File: src/rtl/coolgirl_cfg_regs.sv
// rtl/coolgirl_cfg_regs.sv - CoolGirl shadowed configuration register bank with atomic commit and lock
module coolgirl_cfg_regs #(
  parameter int unsigned  MAPPER_BITS    = 6,
  parameter logic [6:0]   PRG_MASK_RESET = 7'b1111000
) (
  input  logic                   m2,
  input  logic                   reset,
  input  logic                   romsel,
  input  logic                   cpu_rw_in,
  input  logic [14:0]            cpu_addr_in,
  input  logic [7:0]             cpu_data_in,
  output logic [12:0]            cpu_base,
  output logic [6:0]             prg_mask,
  output logic [4:0]             chr_mask,
  output logic [1:0]             sram_page,
  output logic [MAPPER_BITS-1:0] mapper_sel,
  output logic                   sram_enabled,
  output logic                   map_rom_on_6000,
  output logic                   prg_write_enabled,
  output logic                   chr_write_enabled,
  output logic                   four_screen,
  output logic                   cfg_locked,
  output logic                   commit_pulse
);

  logic [12:0]            sh_base;
  logic [6:0]             sh_prg_mask;
  logic [4:0]             sh_chr_mask;
  logic [1:0]             sh_sram_page;
  logic [MAPPER_BITS-1:0] sh_mapper;
  logic                   sh_sram_enabled;
  logic                   sh_map_rom_on_6000;
  logic                   sh_prg_write_enabled;
  logic                   sh_chr_write_enabled;
  logic                   sh_four_screen;

  logic       wr;
  logic       wr_en;
  logic [2:0] reg_idx;
  logic       commit;
  logic       lock_req;
  logic       unused_addr;

  assign wr       = !cpu_rw_in && romsel && (cpu_addr_in[14:12] == 3'b101);
  assign wr_en    = wr && !cfg_locked;
  assign reg_idx  = cpu_addr_in[2:0];
  assign commit   = wr_en && (reg_idx == 3'd6) && cpu_data_in[0];
  assign lock_req = wr_en && (reg_idx == 3'd6) && cpu_data_in[7];

  // The bank mirrors every 8 bytes across $5000-$5FFF.
  assign unused_addr = &{1'b0, cpu_addr_in[11:3]};

  always_ff @(negedge m2 or posedge reset) begin
    if (reset) begin
      sh_base              <= '0;
      sh_prg_mask          <= PRG_MASK_RESET;
      sh_chr_mask          <= '0;
      sh_sram_page         <= '0;
      sh_mapper            <= '0;
      sh_sram_enabled      <= 1'b0;
      sh_map_rom_on_6000   <= 1'b0;
      sh_prg_write_enabled <= 1'b0;
      sh_chr_write_enabled <= 1'b0;
      sh_four_screen       <= 1'b0;
    end else if (wr_en) begin
      case (reg_idx)
        3'd0: sh_base[12:5] <= cpu_data_in;
        3'd1: sh_base[4:0]  <= cpu_data_in[7:3];
        3'd2: sh_prg_mask   <= cpu_data_in[6:0];
        3'd3: sh_chr_mask   <= cpu_data_in[4:0];
        3'd4: sh_mapper     <= MAPPER_BITS'(cpu_data_in);
        3'd5: begin
          sh_sram_page         <= cpu_data_in[1:0];
          sh_sram_enabled      <= cpu_data_in[2];
          sh_map_rom_on_6000   <= cpu_data_in[3];
          sh_prg_write_enabled <= cpu_data_in[4];
          sh_chr_write_enabled <= cpu_data_in[5];
          sh_four_screen       <= cpu_data_in[6];
        end
        default: ;
      endcase
    end
  end

  // Active set is loaded from the shadows in one edge so mappings switch atomically.
  always_ff @(negedge m2 or posedge reset) begin
    if (reset) begin
      cpu_base          <= '0;
      prg_mask          <= PRG_MASK_RESET;
      chr_mask          <= '0;
      sram_page         <= '0;
      mapper_sel        <= '0;
      sram_enabled      <= 1'b0;
      map_rom_on_6000   <= 1'b0;
      prg_write_enabled <= 1'b0;
      chr_write_enabled <= 1'b0;
      four_screen       <= 1'b0;
      cfg_locked        <= 1'b0;
      commit_pulse      <= 1'b0;
    end else begin
      commit_pulse <= commit;
      if (lock_req) begin
        cfg_locked <= 1'b1;
      end
      if (commit) begin
        cpu_base          <= sh_base;
        prg_mask          <= sh_prg_mask;
        chr_mask          <= sh_chr_mask;
        sram_page         <= sh_sram_page;
        mapper_sel        <= sh_mapper;
        sram_enabled      <= sh_sram_enabled;
        map_rom_on_6000   <= sh_map_rom_on_6000;
        prg_write_enabled <= sh_prg_write_enabled;
        chr_write_enabled <= sh_chr_write_enabled;
        four_screen       <= sh_four_screen;
      end
    end
  end

endmodule

File: config.mk
export PLATFORM = ihp-sg13g2
export DESIGN_NAME = coolgirl_cfg_regs
export DESIGN_NICKNAME = d
export VERILOG_FILES = /design/src/rtl/coolgirl_cfg_regs.sv
export SDC_FILE = /design/constraint.sdc
export NUM_CORES = 1
export LEC_CHECK = 0
export ABC_AREA = 0
export BUFFER_PORTS_ARGS = -buffer_cell sg13g2_buf_2
export CAP_MARGIN = 10
export CORE_MARGIN = 22
export CORE_UTILIZATION = 54
export DETAILED_ROUTE_END_ITERATION = 8
export GPL_ROUTABILITY_DRIVEN = 1
export PLACE_DENSITY = 0.87
export SLEW_MARGIN = 40
export SYNTH_ARGS = -nofsm -noshare
export SYNTH_HDL_FRONTEND = slang
export SYNTH_SLANG_ARGS = --single-unit
File: constraint.sdc
create_clock -name m2 -period 1.94 [get_ports m2]
set_input_delay 0.194 -clock m2 [delete_from_list [all_inputs] [get_ports m2]]
set_output_delay 0.194 -clock m2 [all_outputs]
set_load 0.02 [all_outputs]
* After elaboration in Yosys (flattened, before gate mapping)
Cells that the tools add are included.
Storage, ports and cells: register bits after elaboration 78, bits of input ports 27, output and inout bits 40, logic and storage cells 45
Cells by class: eq/ne operators 7, reduce and logical (&&, ||, !) cells 15
Operators by type and width (number):
- $eq A3 B3 Y1 const B | 4
- $reduce_and A2 Y1 | 6
- $eq A3 B2 Y1 const B | 2
- $logic_and A1 B1 Y1 | 6
- $eq A3 B1 Y1 const B | 1
- $logic_not A3 Y1 | 1
- $logic_not A1 Y1 | 2

* Longest topological paths before layout
depth in word-level cells 6, depth in mapped cells 7, gate-level depth less buffers 4

==> metrics.cfg <==
[synth]
syn_area_um2 = 5590
synth_area_per_cell_um2 = 29.3
netlist_instances = 191
synthesis.nets = 218
synth_top_area_share_pct = 68.4
synth.distinct_cells = 19
ys_warn_count = 1
yosysSeqAreaShare_pct = 68.4
synth_ff_type = dfrbpq_1
yosys.area.top_type = dfrbpq_1
synth_area_leaders = dfrbpq_1, mux2_1, inv_1, buf_16, nor3_2
synth_seq_cells = 78

[place]
dp_hpwl_mm = 7.30
dp_slack_ps = -239
dpl_cell_area_um2 = 6460
place_congestion = 0.553
io_buffers = 57

[worst_setup_path]
cp_max_fo = 8
end_kind = flop
crit_required_ps = 1170
start_kind = primary input
critPathKind = primary input to flop
arrival_ps = 1100

[timing]
final_hold_viol_count = 0
worstMarginPinSlew_ps = 229
holdWs_ps = 313
finalSetupViolations = 0
fin_skew_ps = 9.61
drv_slew = 0
rsz0062_at_grt = no
drv_fanout = 1
fin_ws_ps = 77.0
relSlewSlack_pct = 90.9

[clocking]
insertion_delay_ps = 330
cts_max_path_buffers = 2
cts_resized = 0
cts_root_buf = buf_4
cts_hold_buf = 0
path_clk_slew_ps = 30
cts_buffers = 17
h-tree-depth = 4
cts_setup_buffers = 0
clock_sinks = 78
cts_tree = done

[floorplanning]
fp.coreArea_um2 = 9950
dieArea_um2 = 21200
die_h_um = 146
initial_core_util_pct = 56.2
io_pins = 67
row_count = 26
taps = 0
fp.dieW_um = 146

[route]
detail_route.iter0.violations = 84
drtPass1Iterations = 4
vias_per_cell = 5.23
routed_wl_mm = 10.2
vias = 1970
routedWlPerCell_um = 27.0
drc = 0
drtAntennaViolNets = 0

[global_route]
antenna_found_initial = 0
grt_util_all_layers_pct = 6.85
overflow = 0
grt_first_pass_wirelength_mm = 15.7
use_metal2_pct = 16.7
grt_max_degree = 17
grt_pass1_vias = 2192
grt_use_metal3_pct = 11.1
busiest_layer = Metal2
metal4_usage_pct = 0.326

[status]
violations = max-fanout violations
outcome = finished with violations

[layout]
area_growth_pct = 30.2
post-route-cell-area_um2 = 7280
num-fill-cells = 423
drive_above_1_share_pct = 26.3
antenna_cells = 0
nets = 404

[pwr]
power_density_nw_per_um2 = 499
power_leakage_uw = 0.220
vdd_drop_max_v = 0.00456

[min_path]
min_path_type = flop to flop

[run]
max_cap_violations = 0

-- per-layer routing --
metal / routed length (um) / vias to the layer above
Metal4: 89 / 0
Metal5: 0 / -
Metal1: - / 1099
Metal2: 5660 / 860
Metal3: 4430 / 11
-- sequential cells by signal, summed over array words and instances (netlist names) --
register              count
sram_page                 2
cfg_locked                1
cpu_base                 13
sh_four_screen            1
sram_enabled              1
chr_write_enabled         1
sh_mapper                 6
commit_pulse              1
sh_base                  13
sh_prg_mask               7
sh_prg_write_enabled      1
sh_map_rom_on_6000        1
four_screen               1
mapper_sel                6
sh_sram_page              2
map_rom_on_6000           1
prg_write_enabled         1
sh_chr_mask               5
prg_mask                  7
chr_mask                  5
sh_sram_enabled           1
sh_chr_write_enabled      1
-- power breakdown --
group	internal [uW]	switching (uW)
clock network	751	644
registers	2180	0.545
logic	21.3	37.8
total	2950	682
-- cells in the mapped netlist (2+ instances only) --
cell type and n:
buf_1 2, buf_2 2, buf_4 2, dfrbpq_1 78, inv_1 13, mux2_1 76
nand2_1 2, nand2b_1 3, nand3b_1 2, nor3_2 2
-- cells by family after synthesis --
| kind of cell | count (synthesis) | share of synthesized area, % |
|---|---|---|
| and+or+nand+nor | 15 | 3.21 |
| muxes | 76 | 24.7 |
| DFF | 78 | 68.4 |
| AOI/OAI and AO/OA | 1 | 0.162 |
| buffers and inverters | 21 | 3.60 |
-- path summary, 6_finish.rpt --
| check | startpoint | end | slack, ps | cells after the start |
|---|---|---|---|---|
| hold reg to reg | sh_base[0] | cpu_base[0] | 310 | 1 |
| setup reg to reg | cfg_locked | chr_mask[3] | 740 | 6 |
| hold / removal | sh_base[0] | cpu_base[0] | 310 | 1 |
| min in group asynchronous | reset | sh_chr_mask[1] | 1170 | 3 |
| setup / recovery | cpu_addr_in[13] | chr_mask[3] | 80 | 7 |
| max in group asynchronous | reset | sram_page[0] | 520 | 4 |
-- worst max-delay path, stage by stage --
cell and delay [ps]:
buf_2 50, nand2b_1 110, or4_1 250, nor2_2 90, buf_8 120, buf_1 110
mux2_1 170
-- per-stage QoR --
step           util [%]  TNS, ps  instances  power, uW
3_3_place_gp       64.9   -11840        281       2430
5_1_grt            73.1        0        377       3770
6_report           73.1        0        377       3630
2_1_floorplan         -    -5790        191       2390
4_1_cts            73.1        0        377       3640
3_5_place_dp       64.9   -14020        281       2430
-- area by class of cell --
cell class	count	area (um^2)	area share [%]
flip-flops and latches	78	3820	52.5
multi-input cells	92	1570	21.5
repair buffers	98	992	13.6
clock inverters	80	435	5.98
clock buffers	17	392	5.38
inverters	12	70.8	0.972
-- placed cells by master, fill, tap and decap left out --
master	instances
nor4_2	1
buf_2	63
inv_4	1
buf_4	6
nor3_2	2
o21ai_1	1
buf_8	24
or4_1	1
and3_1	1
nand2b_1	3
nor2b_1	1
nor2_2	1
nand2_1	2
inv_1	91
nand3b_1	2
buf_1	22
nand2_2	1
dfrbpq_1	78
mux2_1	76
Power figures use the tool's default switching activity.
